This run uses the ASAP7 PDK with modified .lib files. The gates' delay, capacitance and power values were changed, so the results differ from those of the original ASAP7. The other PDK files (.lef, .gds, wire RC) are unchanged.

### config.mk
export PLATFORM = asap7
export DESIGN_NAME = stream_demux
export DESIGN_NICKNAME = d
export VERILOG_FILES = /design/src/rtl/stream_demux_pkg.sv /design/src/rtl/stream_demux_slot.sv /design/src/rtl/stream_demux.sv
export SDC_FILE = /design/constraint.sdc
export NUM_CORES = 1
export LEC_CHECK = 0
export ABC_AREA = 1
export BUFFER_PORTS_ARGS = -buffer_cell BUFx2_ASAP7_75t_R
export CAP_MARGIN = 20
export CELL_PAD_IN_SITES_DETAIL_PLACEMENT = 1
export CELL_PAD_IN_SITES_GLOBAL_PLACEMENT = 1
export CORE_MARGIN = 2
export CORE_UTILIZATION = 42
export CORNER = TC
export CTS_BUF_LIST = BUFx8_ASAP7_75t_R BUFx16f_ASAP7_75t_R
export DETAILED_ROUTE_END_ITERATION = 10
export PLACE_DENSITY_LB_ADDON = 0.1
export SLEW_MARGIN = 20
export SYNTH_ARGS = -nofsm -noshare
export SYNTH_HDL_FRONTEND = slang
export SYNTH_HIERARCHICAL = 1
export SYNTH_MINIMUM_KEEP_SIZE = 0
export SYNTH_SLANG_ARGS = --single-unit
export TC_NLDM_LIB_FILES = /design/modified/asap7sc7p5t_AO_RVT_TT_nldm_211120.lib /design/modified/asap7sc7p5t_INVBUF_RVT_TT_nldm_220122.lib /design/modified/asap7sc7p5t_OA_RVT_TT_nldm_211120.lib /design/modified/asap7sc7p5t_SIMPLE_RVT_TT_nldm_211120.lib /design/modified/asap7sc7p5t_SEQ_RVT_TT_nldm_220123.lib
export TNS_END_PERCENT = 50
### constraint.sdc
# times in ps, capacitances in fF
create_clock -name clk -period 780 [get_ports clk]
set_input_delay 156 -clock clk [delete_from_list [all_inputs] [get_ports clk]]
set_output_delay 156 -clock clk [all_outputs]
set_load 5 [all_outputs]
### src/rtl/stream_demux_pkg.sv
// ============================================================================
// stream_demux_pkg : shared slot-state type and drop-counter constants
// Revision 1.0
// ============================================================================
`default_nettype none

package stream_demux_pkg;

  typedef enum logic {
    EMPTY = 1'b0,
    FULL  = 1'b1
  } slot_state_e;

  localparam int                    DROP_CNT_W   = 16;
  localparam logic [DROP_CNT_W-1:0] DROP_CNT_MAX = '1;

  // Saturating increment: the counter parks at its maximum instead of wrapping.
  function automatic logic [DROP_CNT_W-1:0] sat_inc(input logic [DROP_CNT_W-1:0] v);
    return (v == DROP_CNT_MAX) ? v : v + 1'b1;
  endfunction

endpackage

`default_nettype wire

### src/rtl/stream_demux_slot.sv
// ============================================================================
// stream_demux_slot : one-entry output register for a single demux channel
// Revision 1.0
// ============================================================================
`default_nettype none

module stream_demux_slot
  import stream_demux_pkg::*;
#(
  parameter int WIDTH = 8
) (
  input  logic             clk,
  input  logic             rst_n,
  input  logic             load,
  input  logic [WIDTH-1:0] load_data,
  input  logic             out_ready,
  output logic             out_valid,
  output logic [WIDTH-1:0] out_data,
  output logic             can_load
);

  slot_state_e      state_q, state_d;
  logic [WIDTH-1:0] data_q, data_d;

  // A full slot may still take a word when its consumer drains it this cycle.
  assign can_load  = (state_q == EMPTY) || out_ready;
  assign out_valid = (state_q == FULL);
  assign out_data  = data_q;

  always_comb begin
    state_d = state_q;
    data_d  = data_q;
    if (load) begin
      state_d = FULL;
      data_d  = load_data;
    end else if ((state_q == FULL) && out_ready) begin
      state_d = EMPTY;
      data_d  = '0;
    end
  end

  always_ff @(posedge clk or negedge rst_n) begin
    if (!rst_n) begin
      state_q <= EMPTY;
      data_q  <= '0;
    end else begin
      state_q <= state_d;
      data_q  <= data_d;
    end
  end

endmodule

`default_nettype wire

### src/rtl/stream_demux.sv
// ============================================================================
// stream_demux : 1-to-N stream demultiplexer with broadcast and drop counting
// Revision 1.0
// ============================================================================
`default_nettype none

module stream_demux
  import stream_demux_pkg::*;
#(
  parameter int WIDTH    = 8,
  parameter int CHANNELS = 4,
  parameter int SEL_W    = $clog2(CHANNELS)
) (
  input  logic                      clk,
  input  logic                      rst_n,
  input  logic [WIDTH-1:0]          in_data,
  input  logic [SEL_W-1:0]          in_sel,
  input  logic                      in_bcast,
  input  logic                      in_valid,
  output logic                      in_ready,
  output logic [CHANNELS*WIDTH-1:0] out_data,
  output logic [CHANNELS-1:0]       out_valid,
  input  logic [CHANNELS-1:0]       out_ready,
  output logic [DROP_CNT_W-1:0]     drop_cnt
);

  logic [CHANNELS-1:0]   sel_hit;
  logic [CHANNELS-1:0]   can_load;
  logic [CHANNELS-1:0]   load;
  logic                  in_range;
  logic                  accept;
  logic                  drop;
  logic [DROP_CNT_W-1:0] drop_cnt_q, drop_cnt_d;

  always_comb begin
    sel_hit = '0;
    for (int k = 0; k < CHANNELS; k++) begin
      sel_hit[k] = (int'(in_sel) == k);
    end
  end

  assign in_range = |sel_hit;

  // Out-of-range words are always taken so the producer never stalls on them.
  always_comb begin
    if (in_bcast)      in_ready = &can_load;
    else if (in_range) in_ready = |(sel_hit & can_load);
    else               in_ready = 1'b1;
  end

  assign accept = in_valid && in_ready;
  assign drop   = accept && !in_bcast && !in_range;
  assign load   = accept ? (in_bcast ? {CHANNELS{1'b1}} : sel_hit) : '0;

  generate
    for (genvar k = 0; k < CHANNELS; k++) begin : g_slot
      stream_demux_slot #(
        .WIDTH (WIDTH)
      ) u_slot (
        .clk       (clk),
        .rst_n     (rst_n),
        .load      (load[k]),
        .load_data (in_data),
        .out_ready (out_ready[k]),
        .out_valid (out_valid[k]),
        .out_data  (out_data[k*WIDTH +: WIDTH]),
        .can_load  (can_load[k])
      );
    end
  endgenerate

  always_comb begin
    drop_cnt_d = drop ? sat_inc(drop_cnt_q) : drop_cnt_q;
  end

  always_ff @(posedge clk or negedge rst_n) begin
    if (!rst_n) drop_cnt_q <= '0;
    else        drop_cnt_q <= drop_cnt_d;
  end

  assign drop_cnt = drop_cnt_q;

endmodule

`default_nettype wire

### asap7_excerpts/config.mk
# From asap7/config.mk (excerpt)
# The design's config.mk overrides what is set with ?=.
export DONT_USE_CELLS          = *x1p*_ASAP7* *xp*_ASAP7*
export DONT_USE_CELLS          += SDF* ICG*
export PLACE_DENSITY ?= 0.60
export MIN_ROUTING_LAYER       ?= M2
export MIN_CLK_ROUTING_LAYER   ?= M4
export MAX_ROUTING_LAYER       ?= M7
### asap7_excerpts/tech.lef
# From asap7/lef/asap7_tech_1x_201209.lef (excerpt)
LAYER M1
  TYPE ROUTING ;
  DIRECTION VERTICAL ;
  PITCH 0.036 ;
  WIDTH 0.018 ;
END M1
LAYER M2
  TYPE ROUTING ;
  DIRECTION HORIZONTAL ;
  WIDTH 0.018 ;
  PITCH 0.045 0.036 ;
END M2
LAYER M3
  TYPE ROUTING ;
  DIRECTION VERTICAL ;
  PITCH 0.036 ;
  WIDTH 0.018 ;
END M3
LAYER M4
  TYPE ROUTING ;
  DIRECTION HORIZONTAL ;
  PITCH 0.048 ;
  WIDTH 0.024 ;
END M4
LAYER M5
  TYPE ROUTING ;
  DIRECTION VERTICAL ;
  PITCH 0.048 ;
  WIDTH 0.024 ;
END M5
LAYER M6
  TYPE ROUTING ;
  DIRECTION HORIZONTAL ;
  PITCH 0.064 ;
  WIDTH 0.032 ;
END M6
LAYER M7
  TYPE ROUTING ;
  DIRECTION VERTICAL ;
  PITCH 0.064 ;
  WIDTH 0.032 ;
  TYPE ROUTING ;
  DIRECTION VERTICAL ;
END M7
# From asap7/lef/asap7sc7p5t_28_R_1x_220121a.lef (excerpt)
SITE asap7sc7p5t
  CLASS CORE ;
  SIZE 0.054 BY 0.270 ;
END asap7sc7p5t
### asap7_excerpts/setRC.tcl
# From asap7/setRC.tcl (excerpt)
# Resistance in kohm and capacitance in fF, per um of wire. Final timing uses extracted values instead.
set_layer_rc -layer M2 -resistance 4.62311E-02 -capacitance 1.84542E-01
set_layer_rc -layer M3 -resistance 3.63251E-02 -capacitance 1.53955E-01
set_layer_rc -layer M4 -resistance 2.03083E-02 -capacitance 1.89434E-01
set_layer_rc -layer M5 -resistance 1.93005E-02 -capacitance 1.71593E-01
set_layer_rc -layer M6 -resistance 1.18619E-02 -capacitance 1.76146E-01
set_layer_rc -layer M7 -resistance 1.25311E-02 -capacitance 1.47030E-01
set_wire_rc -signal -resistance 3.23151E-02 -capacitance 1.73323E-01
set_wire_rc -clock -resistance 5.13971E-02 -capacitance 1.44549E-01
### asap7_excerpts/modified/cells.lib
/* Modified .lib (not the original ASAP7 values) */
/* An excerpt, not the whole library; the values are the modified ones that the flow read. Cells:
   for some kinds of gate, the type with the most total area after synthesis of run 1. Some cells of
   the worst setup path after synthesis of run 1 are included. Some of that path's arcs have their
   delay table, with only the index points near the path's slews and loads. The other tables are
   samples, cut to their first index points. All files have the units and conditions of the first.
   Other cells, attributes and tables are omitted. */
/* /design/modified/asap7sc7p5t_AO_RVT_TT_nldm_211120.lib (modified) */
library (asap7sc7p5t_AO_RVT_TT_nldm_211120) {
  delay_model : table_lookup;
  capacitive_load_unit (1,ff);
  leakage_power_unit : "1pW";
  time_unit : "1ps";
  voltage_unit : "1V";
  input_threshold_pct_fall : 50;
  input_threshold_pct_rise : 50;
  nom_voltage : 0.7;
  output_threshold_pct_fall : 50;
  output_threshold_pct_rise : 50;
  slew_lower_threshold_pct_fall : 10;
  slew_lower_threshold_pct_rise : 10;
  slew_upper_threshold_pct_fall : 90;
  slew_upper_threshold_pct_rise : 90;
  lu_table_template (delay_template_7x7_x1) {
    variable_1 : input_net_transition;
    variable_2 : total_output_net_capacitance;
  }
  power_lut_template (power_template_7x7_x1) {
    variable_1 : input_transition_time;
    variable_2 : total_output_net_capacitance;
  }
  cell (AOI21x1_ASAP7_75t_R) {
    area : 0.11664;
    leakage_power () {
      value : 241.222;
    }
    pin (Y) {
      direction : output;
      function : "(!A1 * !B) + (!A2 * !B)";
      timing () {
        related_pin : "A1";
        timing_sense : negative_unate;
        timing_type : combinational;
        cell_rise (delay_template_7x7_x1) {
          index_1 ("10, 20");
          index_2 ("1.44, 2.88");
          values ( \
            "17.3297, 24.4682", \
            "20.4475, 27.5992" \
          );
        }
      }
      internal_power () {
        related_pin : "B";
        when : "(!A1 * !A2)";
        rise_power (power_template_7x7_x1) {
          index_1 ("5, 10");
          index_2 ("0.36, 0.72, 1.44");
          values ( \
            "0.301852, 0.306549, 0.31228", \
            "0.295015, 0.300857, 0.306142" \
          );
        }
      }
    }
    pin (A1) {
      direction : input;
      capacitance : 1.26827;
    }
    pin (A2) {
      direction : input;
      capacitance : 1.09815;
    }
    pin (B) {
      direction : input;
      capacitance : 1.29318;
    }
  }
}
/* /design/modified/asap7sc7p5t_INVBUF_RVT_TT_nldm_220122.lib (modified) */
library (asap7sc7p5t_INVBUF_RVT_TT_nldm_211120) {
  lu_table_template (delay_template_7x7_x1) {
    variable_1 : input_net_transition;
    variable_2 : total_output_net_capacitance;
  }
  cell (BUFx2_ASAP7_75t_R) {
    area : 0.0729;
    leakage_power () {
      value : 175.99;
    }
    pin (Y) {
      direction : output;
      function : "A";
      timing () {
        related_pin : "A";
        timing_sense : positive_unate;
        timing_type : combinational;
        cell_rise (delay_template_7x7_x1) {
          index_1 ("5, 10");
          index_2 ("1.44, 2.88");
          values ( \
            "23.9947, 28.6926", \
            "26.5135, 31.1126" \
          );
        }
      }
    }
    pin (A) {
      direction : input;
      capacitance : 0.630449;
    }
  }
  cell (INVx1_ASAP7_75t_R) {
    area : 0.04374;
    pin (Y) {
      direction : output;
      function : "!A";
      timing () {
        related_pin : "A";
        timing_sense : negative_unate;
        timing_type : combinational;
        cell_rise (delay_template_7x7_x1) {
          index_1 ("10, 20, 40, 80");
          index_2 ("0.72, 1.44, 2.88");
          values ( \
            "9.65629, 12.8936, 19.2173", \
            "12.8685, 16.9481, 23.4927", \
            "17.4158, 22.9754, 31.3421", \
            "23.403, 31.2169, 43.0022" \
          );
        }
      }
    }
    pin (A) {
      direction : input;
      capacitance : 0.818305;
    }
  }
  cell (INVx2_ASAP7_75t_R) {
    area : 0.05832;
    leakage_power () {
      value : 112.55;
    }
    pin (Y) {
      direction : output;
      function : "!A";
    }
    pin (A) {
      direction : input;
      capacitance : 1.57451;
    }
  }
}
/* /design/modified/asap7sc7p5t_OA_RVT_TT_nldm_211120.lib (modified) */
library (asap7sc7p5t_OA_RVT_TT_nldm_211120) {
  lu_table_template (delay_template_7x7_x1) {
    variable_1 : input_net_transition;
    variable_2 : total_output_net_capacitance;
  }
  cell (OA21x2_ASAP7_75t_R) {
    area : 0.10206;
    leakage_power () {
      value : 295.185;
    }
    pin (Y) {
      direction : output;
      function : "(A1 * B) + (A2 * B)";
      timing () {
        related_pin : "A1";
        timing_sense : positive_unate;
        timing_type : combinational;
        cell_rise (delay_template_7x7_x1) {
          index_1 ("5, 10");
          index_2 ("1.44, 2.88, 5.76");
          values ( \
            "34.9179, 41.0231, 51.6195", \
            "37.4357, 43.5367, 54.12" \
          );
        }
      }
    }
    pin (A1) {
      direction : input;
      capacitance : 0.565778;
    }
    pin (A2) {
      direction : input;
      capacitance : 0.596589;
    }
    pin (B) {
      direction : input;
      capacitance : 0.584107;
    }
  }
}
/* /design/modified/asap7sc7p5t_SIMPLE_RVT_TT_nldm_211120.lib (modified) */
library (asap7sc7p5t_SIMPLE_RVT_TT_nldm_211120) {
  lu_table_template (delay_template_7x7_x1) {
    variable_1 : input_net_transition;
    variable_2 : total_output_net_capacitance;
  }
  power_lut_template (power_template_7x7_x1) {
    variable_1 : input_transition_time;
    variable_2 : total_output_net_capacitance;
  }
  cell (AND2x2_ASAP7_75t_R) {
    area : 0.08748;
    leakage_power () {
      value : 214.194;
    }
    pin (Y) {
      direction : output;
      function : "(A * B)";
      internal_power () {
        related_pin : "B";
        rise_power (power_template_7x7_x1) {
          index_1 ("5, 10, 20");
          index_2 ("1.44, 2.88");
          values ( \
            "0.248638, 0.259894", \
            "0.243835, 0.254968", \
            "0.235185, 0.241646" \
          );
        }
      }
    }
    pin (A) {
      direction : input;
      capacitance : 0.468826;
    }
    pin (B) {
      direction : input;
      capacitance : 0.510532;
    }
  }
  cell (AND3x1_ASAP7_75t_R) {
    area : 0.08748;
    pin (Y) {
      direction : output;
      function : "(A * B * C)";
      timing () {
        related_pin : "C";
        timing_sense : positive_unate;
        timing_type : combinational;
        cell_rise (delay_template_7x7_x1) {
          index_1 ("10, 20");
          index_2 ("0.72, 1.44, 2.88");
          values ( \
            "22.0988, 25.5043, 31.3839", \
            "23.6926, 27.0892, 32.9546" \
          );
        }
      }
    }
    pin (A) {
      direction : input;
      capacitance : 0.572062;
    }
    pin (B) {
      direction : input;
      capacitance : 0.536425;
    }
    pin (C) {
      direction : input;
      capacitance : 0.535721;
    }
  }
  cell (NOR2x1_ASAP7_75t_R) {
    area : 0.08748;
    leakage_power () {
      value : 169.87;
    }
    pin (Y) {
      direction : output;
      function : "(!A * !B)";
    }
    pin (A) {
      direction : input;
      capacitance : 1.14155;
    }
    pin (B) {
      direction : input;
      capacitance : 1.15959;
    }
  }
  cell (NOR2x2_ASAP7_75t_R) {
    area : 0.1458;
    pin (Y) {
      direction : output;
      function : "(!A * !B)";
      timing () {
        related_pin : "B";
        timing_sense : negative_unate;
        timing_type : combinational;
        cell_fall (delay_template_7x7_x1) {
          index_1 ("10, 20, 40");
          index_2 ("5.76, 11.52, 23.04");
          values ( \
            "16.1704, 25.4617, 43.8811", \
            "19.6163, 28.8493, 47.2413", \
            "25.8159, 35.8754, 54.1853" \
          );
        }
      }
    }
    pin (A) {
      direction : input;
      capacitance : 2.2011;
    }
    pin (B) {
      direction : input;
      capacitance : 2.33795;
    }
  }
  cell (TIEHIx1_ASAP7_75t_R) {
    area : 0.04374;
    leakage_power () {
      value : 1.11358;
    }
    pin (H) {
      direction : output;
      function : "1";
    }
  }
}
/* /design/modified/asap7sc7p5t_SEQ_RVT_TT_nldm_220123.lib (modified) */
library (asap7sc7p5t_SEQ_RVT_TT_nldm_220123) {
  lu_table_template (delay_template_7x7) {
    variable_1 : input_net_transition;
    variable_2 : total_output_net_capacitance;
  }
  power_lut_template (passive_power_template_7x1) {
    variable_1 : input_transition_time;
  }
  cell (DFFASRHQNx1_ASAP7_75t_R) {
    area : 0.37908;
    leakage_power () {
      value : 337.609;
    }
    pin (QN) {
      direction : output;
      function : "IQN";
      timing () {
        related_pin : "CLK";
        timing_sense : non_unate;
        timing_type : rising_edge;
        cell_rise (delay_template_7x7) {
          index_1 ("5, 10");
          index_2 ("0.72, 1.44, 2.88");
          values ( \
            "70.2618, 77.3675, 89.0522", \
            "72.6247, 79.728, 91.4206" \
          );
        }
      }
    }
    pin (CLK) {
      direction : input;
      capacitance : 0.638801;
      internal_power () {
        when : "(!D * !RESETN * !SETN * !QN)";
        rise_power (passive_power_template_7x1) {
          index_1 ("5, 10");
          values ( \
            "0.360469, 0.356546" \
          );
        }
      }
    }
    pin (D) {
      direction : input;
      capacitance : 0.775117;
    }
    pin (RESETN) {
      direction : input;
      capacitance : 1.02091;
    }
    pin (SETN) {
      direction : input;
      capacitance : 1.48964;
    }
    ff (IQN,IQNN) {
      clear : "!SETN";
      clocked_on : "CLK";
      next_state : "!D";
      preset : "!RESETN";
    }
  }
}
(results with the modified .lib)
---- Use of the excerpt's cells after synthesis of run 1 ----
instances and area
  library cell     count  total area (µm²)
  DFFASRHQNx1      36     13.647
  AOI21x1          37     4.316
  AND2x2           32     2.799
  INVx2            35     2.041
  INVx1            42     1.837
  BUFx2            16     1.166
  NOR2x1           10     0.875
  OA21x2           4      0.408
  AND3x1           4      0.350
  TIEHIx1          4      0.175
  NOR2x2           1      0.146
  other types (5)  14     1.677
  total            235    29.437

---- Worst setup path after synthesis of run 1, arc by arc ----
No wires, ideal clock.
start of the path
  path kind ............................... input to output
  input arrival ........................... 156.0 ps
arcs
  library cell  arc    transitions  slew at the input (ps)  output load (fF)  arc delay (ps)
  NOR2x1        B->Y   rise->fall   0.0                     1.97              9.8
  INVx1         A->Y   fall->rise   29.1                    0.99              16.7
  AND3x1        C->Y   rise->rise   18.8                    1.10              25.3
  NOR2x1        A->Y   rise->fall   14.6                    1.27              13.6
  AOI21x1       A1->Y  fall->rise   14.9                    2.34              23.3
  NOR2x2        B->Y   rise->fall   34.3                    7.56              27.1
  INVx2         A->Y   fall->rise   32.6                    5.00              25.9
end of the path
  arrival time ............................ 297.8 ps
  data required time ...................... 624.0 ps
  setup slack ............................. 326.2 ps

(results with the modified .lib)
==> impl_metrics.ini, run 1 <==
[outcome]
outcome = complete, no violations

[synth]
ys_types = 16
synthCells = 235
seq_area_frac_synth = 0.464
ys_ff_latch = 36
ys_warn_count = 36
syn_avg_cell_area_um2 = 0.125
syn_area_um2 = 29.4

[clock_tree]
clock_latency_ps = 71
cts_tree = done
cts_resized = 0
clock_sinks = 36
numCtsBuffers = 5
cts_max_level = 2
clock_path_buffers = 2
cts_setup_buffers = 0
clkTransAtPathRegs_ps = 25
clock-root-buffer = BUFx8
hold_buffers = 0

[cells_and_area]
design_area_um2 = 36.7
area_delta_synth_final_pct = 24.6
fin_nets = 342
diodes = 0
drive_gt1_frac = 0.428

[power]
p_per_area_nw_per_um2 = 6580
leakagePower_nw = 34.4
ir_drop_v = 0.00146

[routing]
ant_nets = 0
wl_per_cell_um = 1.73
initialDrtViolationCount = 49
m2_length_um = 231
m3_length_um = 324
dr_wl_m4_um = 61
totalWireLength_um = 665
first_pass_iters = 2
drc = 0
vias = 1956
viasPerCell = 5.08

[worst_setup_path]
worstPathRequired_ps = 624
critPathCaptureType = output port
worstReg2RegStart = g_slot[3].u_slot/out_valid$_DFFE_PN0P_
endpoint = in_ready
critPathMaxFanout = 5
cp-start-kind = flop
crit_type = flop to output port
ff2ff_setup_slack_ps = 342
cp-startpoint = g_slot[3].u_slot/out_valid$_DFFE_PN0P_
r2r_cells = 10
crit-reg2reg-capture = g_slot[1].u_slot/out_data[6]$_DFFE_PN0P_
critPathArrivalTime_ps = 373

[placed_design]
place_area_um2 = 35.5
dp_hpwl_um = 546
port_buffers = 54
gp_congestion = 0.523

[sta]
clock.fmax_mhz = 1890
finalClockSkew_ps = 3.67
fin_crit_ps = 529
setup_viol = 0
rsz0062_at_grt = false
setup_tns_ps = 0
tightest_slew_ps = 205
period_share = 0.678
relSlewSlack = 0.358
slew_viol_final = 0
final_hold_viol_count = 0

[grt]
overflow = 0
grt_max_degree = 37
grt_pass1_vias = 1956
grt_pass1_wl_mm = 1.05
grt_usage = 0.0551

[floorplanning]
core_area_um2 = 67.4
num_rows = 30
fp.dieW_um = 12.4
die_y_um = 12.4
io_pins = 71
dieArea_um2 = 153
start_util = 0.437

[min_path]
min_path_type = flop to flop

[run]
maxCapViolations = 0
logic make-up after synthesis:
kind of cell / synth area share
AO/OA/AOI/OAI: 0.160
other: 0.00743
flip-flops: 0.464
AND/OR/NAND/NOR: 0.167
buffers and inverters: 0.201
layout make-up:
cell class	instances	area, µm²
clock buffer	6	1.05
sequential	36	13.6
clock inverter	2	0.117
tie	52	2.27
inverter	81	4.17
tap	60	1.75
multi-input combinational	93	9.65
timing repair buffer	55	4.02
fill	545	30.7
worst max-delay path, cell delays in order, from the launching register on:
cell and delay, ps:
DFFASRHQNx1 104, NOR2x1 30, INVx1 19, AND3x1 27, NOR2x1 15, AOI21x1 24, NOR2x2 29, INVx2 13
BUFx2 40
how the worst min path moves through the flow:
stage / cells past startpoint / slack, ps / to / from
6_report: 3 / 96 / g_slot[0].u_slot/out_data[3]$_DFFE_PN0P_ / g_slot[0].u_slot/out_data[3]$_DFFE_PN0P_
5_1_grt: 3 / 100 / g_slot[1].u_slot/out_data[1]$_DFFE_PN0P_ / g_slot[1].u_slot/out_data[1]$_DFFE_PN0P_
4_1_cts: 3 / 97 / g_slot[2].u_slot/out_data[6]$_DFFE_PN0P_ / g_slot[2].u_slot/out_data[6]$_DFFE_PN0P_
3_5_place_dp: 3 / 98 / g_slot[2].u_slot/out_data[6]$_DFFE_PN0P_ / g_slot[2].u_slot/out_data[6]$_DFFE_PN0P_
3_3_place_gp: 3 / 97 / g_slot[2].u_slot/out_data[2]$_DFFE_PN0P_ / g_slot[2].u_slot/out_data[2]$_DFFE_PN0P_
2_1_floorplan: 3 / 111 / g_slot[0].u_slot/out_valid$_DFFE_PN0P_ / g_slot[0].u_slot/out_valid$_DFFE_PN0P_
cell usage in the layout, fill, tap and decap left out:
cell	n
INVx2	37
BUFx3	1
BUFx2	54
INVx3	4
AND5x1	1
AND3x1	4
AOI21x1	37
INVx1	42
NOR3x1	4
NOR2x1	10
TIELOx1	16
TIEHIx1	36
NOR2x2	1
DFFASRHQNx1	36
BUFx8	6
AND2x2	32
OA21x2	4
cells in the mapped netlist, drive strengths merged:
| library cell | instances | area share |
|---|---|---|
| AND2 | 32 | 0.095 |
| AND3 | 4 | 0.012 |
| AND5 | 1 | 0.0040 |
| AOI21 | 37 | 0.15 |
| BUF | 20 | 0.059 |
| DFFASRHQN | 36 | 0.46 |
| INV | 81 | 0.14 |
| NOR2 | 11 | 0.035 |
| NOR3 | 4 | 0.022 |
| OA21 | 4 | 0.014 |
| TIEHI | 4 | 0.0059 |
| TIELO | 1 | 0.0015 |
through the flow:
| stage | worst slack [ps] | cells | hold WS [ps] | utilization | total power, mW |
|---|---|---|---|---|---|
| after global placement | 260 | 377 | 97.3 | 0.527 | 0.180 |
| after CTS | 250 | 385 | 97.2 | 0.545 | 0.244 |
| after detailed placement | 257 | 377 | 97.9 | 0.527 | 0.181 |
| final | 251 | 385 | 96.3 | 0.545 | 0.242 |
| after floorplan | 326 | 282 | 111 | - | 0.156 |
| after global routing | 238 | 385 | 99.7 | 0.545 | 0.250 |
routing by layer:
| metal | part of all wire | GRT usage |
|---|---|---|
| M7 | 0 | 0 |
| M6 | 0 | 0 |
| M5 | 0.072 | 0.0228 |
| M4 | 0.092 | 0.0230 |
| M3 | 0.49 | 0.114 |
| M2 | 0.35 | 0.108 |
state kept, by name (all words and copies together) (netlist names):
register	flops
g_slot.u_slot/out_data	32
g_slot.u_slot/out_valid	4
where the power goes:
part           switching (mW)  internal, mW
registers             0.00510        0.0779
logic                  0.0622        0.0321
clock network          0.0240        0.0401
total                  0.0913         0.150
(Power assumes the default switching activity.)
==> run 2, diff against run 1 <==
CORE_UTILIZATION = 39   (was 42)
clock period = 530 ps   (was 780 ps; I/O delays follow)
(results with the modified .lib)
==> run 2 against run 1 <==
Against the previous run: die area rose by 5.2%; sequential cell count is the same; critical endpoint unchanged; clock skew up 0.063 ps; design area is essentially flat; sequential power is 47% higher; utilization is 3.4 points lower; combinational power rose by 46%; count of clock-buffer cells in the layout unchanged.
==> impl_metrics.ini, run 2 (same netlist as run 1, synthesis figures left out) <==
[power]
p_sw_mw = 0.132
ir_drop_v = 0.00217
power.share.clock = 0.262
p_sw_frac = 0.375
leakagePower_nw = 34.4
p_per_area_nw_per_um2 = 9620
pwr-share-comb = 0.392
power_mw = 0.353
power.internal_mw = 0.221
pwr-share-seq = 0.346

[floorplanning]
dieArea_um2 = 161
die_y_um = 12.7
fp.dieW_um = 12.7
core_area_um2 = 71.9
start_util = 0.410
num_rows = 31
io_pins = 71

[cells_and_area]
largest_register_ffs = 32
drive_gt1_frac = 0.422
diodes = 0
layout_common_cells = BUFx2, INVx1, AOI21x1, DFFASRHQNx1, TIEHIx1
fin_nets = 342
area_delta_synth_final_pct = 24.7
layout_commonest_cell = BUFx2

[clock_tree]
clock_latency_ps = 70
cts_tree = done
cts_max_level = 2
clock_path_buffers = 2
clock_sinks = 36
cts_resized = 0
numCtsBuffers = 5
hold_buffers = 0
cts_setup_buffers = 0
clkTransAtPathRegs_ps = 24
clock-root-buffer = BUFx8

[routing]
ant_nets = 0
wl_per_cell_um = 1.70
dr.max_layer_used = M5
totalWireLength_um = 659
drc = 0
initialDrtViolationCount = 48
dr_wl_m4_um = 65
viasPerCell = 5.07
m3_length_um = 299
m2_length_um = 263
first_pass_iters = 3
vias = 1964

[worst_setup_path]
cp-start-kind = flop
critPathArrivalTime_ps = 371
critPathMaxFanout = 5
critPathCaptureType = output port
cp_slowest_stage_delay_ps = 102
crit_buf_inv = 3
slowest_stage = DFFASRHQNx1
ff2ff_setup_slack_ps = 98
worstReg2RegStart = g_slot[1].u_slot/out_valid$_DFFE_PN0P_
cp-startpoint = g_slot[1].u_slot/out_valid$_DFFE_PN0P_
crit_chain = NOR2x1, INVx1, AND3x1, NOR2x1, AOI21x1, NOR2x2, INVx2, BUFx2
crit_type = flop to output port
crit_path_frequent_cell = NOR2x1
worstPathRequired_ps = 424
critPathTopFamily = flip-flops

[sta]
clock.fmax_mhz = 2100
finalClockSkew_ps = 3.74
rsz0062_at_grt = false
setup_viol = 0
period_share = 0.900
tightest_slew_ps = 188
setup_tns_ps = 0
slew_viol_final = 0
relSlewSlack = 0.413
fin_crit_ps = 477
final_hold_viol_count = 0

[placed_design]
gp_congestion = 0.543
port_buffers = 54
dp_hpwl_um = 546

[grt]
grt_pass1_wl_mm = 1.06
grt_max_degree = 25
grt_pass1_vias = 1950
grt_usage = 0.0521
overflow = 0

[outcome]
outcome = complete, no violations

[min_path]
min_path_type = primary input to asynchronous set/reset pin

[run]
maxCapViolations = 0
[run 2: changes by cell type in the layout (fill, tap and decap cells not counted)]
cell	change
INVx1	+2
INVx2	-2
[run 2: cell type report]
type                            count  area, µm²
Tie cell                           52       2.27
Clock inverter                      2     0.0875
Timing Repair Buffer               55       4.02
Inverter                           81       4.17
Sequential cell                    36       13.6
Clock buffer                        6       1.05
Fill cell                         552       35.2
Tap cell                           62       1.81
Multi-Input combinational cell     93       9.65
[run 2: through the flow]
| stage | cell area, µm² | std cells | util | setup slack, ps | hold slack [ps] |
|---|---|---|---|---|---|
| after floorplan | 31.5 | 282 | - | 132 | 77.0 |
| after CTS | 36.7 | 387 | 0.511 | 50.2 | 60.2 |
| after global placement | 35.6 | 379 | 0.495 | 64.8 | 97.2 |
| after detailed placement | 35.6 | 379 | 0.495 | 67.1 | 97.9 |
| after global routing | 36.7 | 387 | 0.511 | 36.4 | 61.2 |
| final | 36.7 | 387 | 0.511 | 52.9 | 57.7 |
[run 2: worst register-to-register path, stage by stage, from the launching register on]
cell and delay, ps:
DFFASRHQNx1 106, NOR2x1 28, INVx1 17, AND3x1 20, NOR2x1 13, AOI21x1 19, NOR2x2 28, NOR3x1 45
AOI21x1 86, AOI21x1 35, INVx2 14
[run 2: final timing paths]
kind	end	depth (start not counted)
min in group clk	g_slot[3].u_slot/out_valid$_DFFE_PN0P_	4
hold / removal	g_slot[1].u_slot/out_data[7]$_DFFE_PN0P_	1
setup reg to reg	g_slot[3].u_slot/out_data[2]$_DFFE_PN0P_	10
hold reg to reg	g_slot[3].u_slot/out_data[4]$_DFFE_PN0P_	3
setup / recovery	in_ready	8
max in group asynchronous	g_slot[2].u_slot/out_data[6]$_DFFE_PN0P_	2
[run 2: power by group through the flow]
stage                     combinational, mW  clock [mW]  sequential [mW]
final                                 0.138      0.0927            0.122
after floorplan                       0.105           0            0.124
after global routing                  0.146      0.0966            0.123
after detailed placement              0.140           0            0.125
after CTS                             0.141      0.0936            0.122
after global placement                0.140           0            0.125
[run 2: metal layers]
metal  global-route usage  vias up
M7                      0        -
M6                      0        0
M5                 0.0178        0
M4                 0.0290       41
M3                 0.0999      101
M2                  0.109     1046
M1                      -      776
==> run 3, diff against run 2 <==
==> constraint.sdc (replaced) <==
# times in ps, capacitances in fF
create_clock -name clk -period 530 [get_ports clk]
set_input_delay 26.5 -clock clk [delete_from_list [all_inputs] [get_ports clk]]
set_output_delay 26.5 -clock clk [all_outputs]
set_load 5 [all_outputs]
(results with the modified .lib)
==> run 3 against run 2 <==
Against the previous run: hold slack worse by 57 ps; sequential cell count is the same; combinational power is essentially flat; critical path type is now flop to flop; design area up 2.7%; final cell count increased by 2.1%; routed wire length fell by 0.15%; critical endpoint is now g_slot[0].u_slot/out_data[2]$_DFFE_PN0P_; global-route usage fell by 0.087 points.
==> impl_metrics.ini, run 3 (same netlist as run 1, synthesis figures left out) <==
[grt]
grt_pass1_vias = 2025
gr-usage-m3 = 0.104
gr-max-usage-layer = M3
grt_pass1_wl_mm = 1.03
overflow = 0
grt_usage = 0.0512
grtUsagem4 = 0.0276
use_m2 = 0.0986
grt_max_degree = 37

[sta]
finalClockSkew_ps = 3.32
worst_hold_slack_ps = 0.640
period_share = 0.808
tightest_slew_ps = 210
rsz0062_at_grt = false
setup_viol = 0
fin_crit_ps = 428
final_hold_viol_count = 0
relSlewSlack = 0.343
finalWorstSetupSlack_ps = 102
clock.fmax_mhz = 2330
slew_viol_final = 0
setup_tns_ps = 0

[worst_setup_path]
cp-startpoint = g_slot[3].u_slot/out_valid$_DFFE_PN0P_
critPathArrivalTime_ps = 476
critPathCaptureType = flop
worstReg2RegStart = g_slot[3].u_slot/out_valid$_DFFE_PN0P_
r2r_cells = 10
ff2ff_setup_slack_ps = 102
worstPathRequired_ps = 578
cp-start-kind = flop
crit_type = flop to flop
critPathMaxFanout = 10

[clock_tree]
clock_path_buffers = 2
clkTransAtPathRegs_ps = 24
cts_setup_buffers = 0
hold_buffers = 6
clock_sinks = 36
clock-root-buffer = BUFx8
clock_latency_ps = 71
numCtsBuffers = 5
cts_tree = done
cts_resized = 0
cts_max_level = 2

[floorplanning]
dieArea_um2 = 161
core_area_um2 = 71.9
num_rows = 31
io_pins = 71
fp.dieW_um = 12.7
die_y_um = 12.7
start_util = 0.410

[cells_and_area]
largest_register_ffs = 32
area_delta_synth_final_pct = 28.1
multi_input_area_um2 = 9.65
num-fill-cells = 562
diodes = 0
seq_area_um2 = 13.6
drive_gt1_frac = 0.441
fin_nets = 350
layout_common_cells = BUFx2, INVx1, AOI21x1, DFFASRHQNx1, TIEHIx1
stdcell_count = 395
layout_commonest_cell = BUFx2

[routing]
totalWireLength_um = 658
vias = 1968
wl_per_cell_um = 1.67
ant_nets = 0
first_pass_iters = 3
initialDrtViolationCount = 45
drc = 0
viasPerCell = 4.98

[placed_design]
dp_slack_ps = 98.1
dp.cells = 379
port_buffers = 54
dp_hpwl_um = 533
gp_congestion = 0.538

[run]
maxCapViolations = 0

[min_path]
whs_path_depth = 4
holdCritStartpoint = in_data[7]
min_path_type = primary input to flop

[power]
p_per_area_nw_per_um2 = 10200
power_mw = 0.384
leakagePower_nw = 36.0
ir_drop_v = 0.00243

[outcome]
outcome = complete, no violations
==> run 3: worst paths after layout <==
kind                                                            end
max in group asynchronous  g_slot[2].u_slot/out_data[0]$_DFFE_PN0P_
min in group asynchronous  g_slot[1].u_slot/out_data[3]$_DFFE_PN0P_
min                        g_slot[1].u_slot/out_data[7]$_DFFE_PN0P_
max reg2reg                g_slot[0].u_slot/out_data[2]$_DFFE_PN0P_
min reg2reg                g_slot[0].u_slot/out_data[3]$_DFFE_PN0P_
max                        g_slot[0].u_slot/out_data[2]$_DFFE_PN0P_
==> run 3: final cells by class <==
| type | count | share of cell area |
|---|---|---|
| repair buffers | 63 | 0.122 |
| inverters | 81 | 0.111 |
| clock buffers | 8 | 0.0410 |
| flip-flops and latches | 36 | 0.362 |
| multi-input cells | 93 | 0.256 |
| well taps | 62 | 0.0480 |
| tie cells | 52 | 0.0603 |
==> run 3: metal layers <==
layer / part of all wire / wire length, µm
M2: 0.37 / 246
M3: 0.47 / 308
M4: 0.10 / 66
M5: 0.055 / 36
M6: 0 / 0
M7: 0 / 0
==> run 3: metrics by stage <==
step,util,area (µm²)
4_1_cts,0.523,37.6
2_1_floorplan,-,31.5
6_report,0.525,37.7
3_5_place_dp,0.495,35.6
3_3_place_gp,0.495,35.6
5_1_grt,0.525,37.7
==> run 3: critical path: stages (launching register included) <==
cell and delay [ps]:
DFFASRHQNx1 105, NOR2x1 27, INVx1 16, AND3x1 20
NOR2x1 14, AOI21x1 21, NOR2x2 27, NOR3x1 42
AOI21x1 83, AOI21x1 32, INVx2 14
==> run 3: report_power, final <==
group / switching (mW) / leakage, nW / total, mW / internal, mW
logic: 0.0913 / 26.4 / 0.140 / 0.0484
clock network: 0.0353 / 2.82 / 0.122 / 0.0865
registers: 0.00737 / 6.78 / 0.122 / 0.115
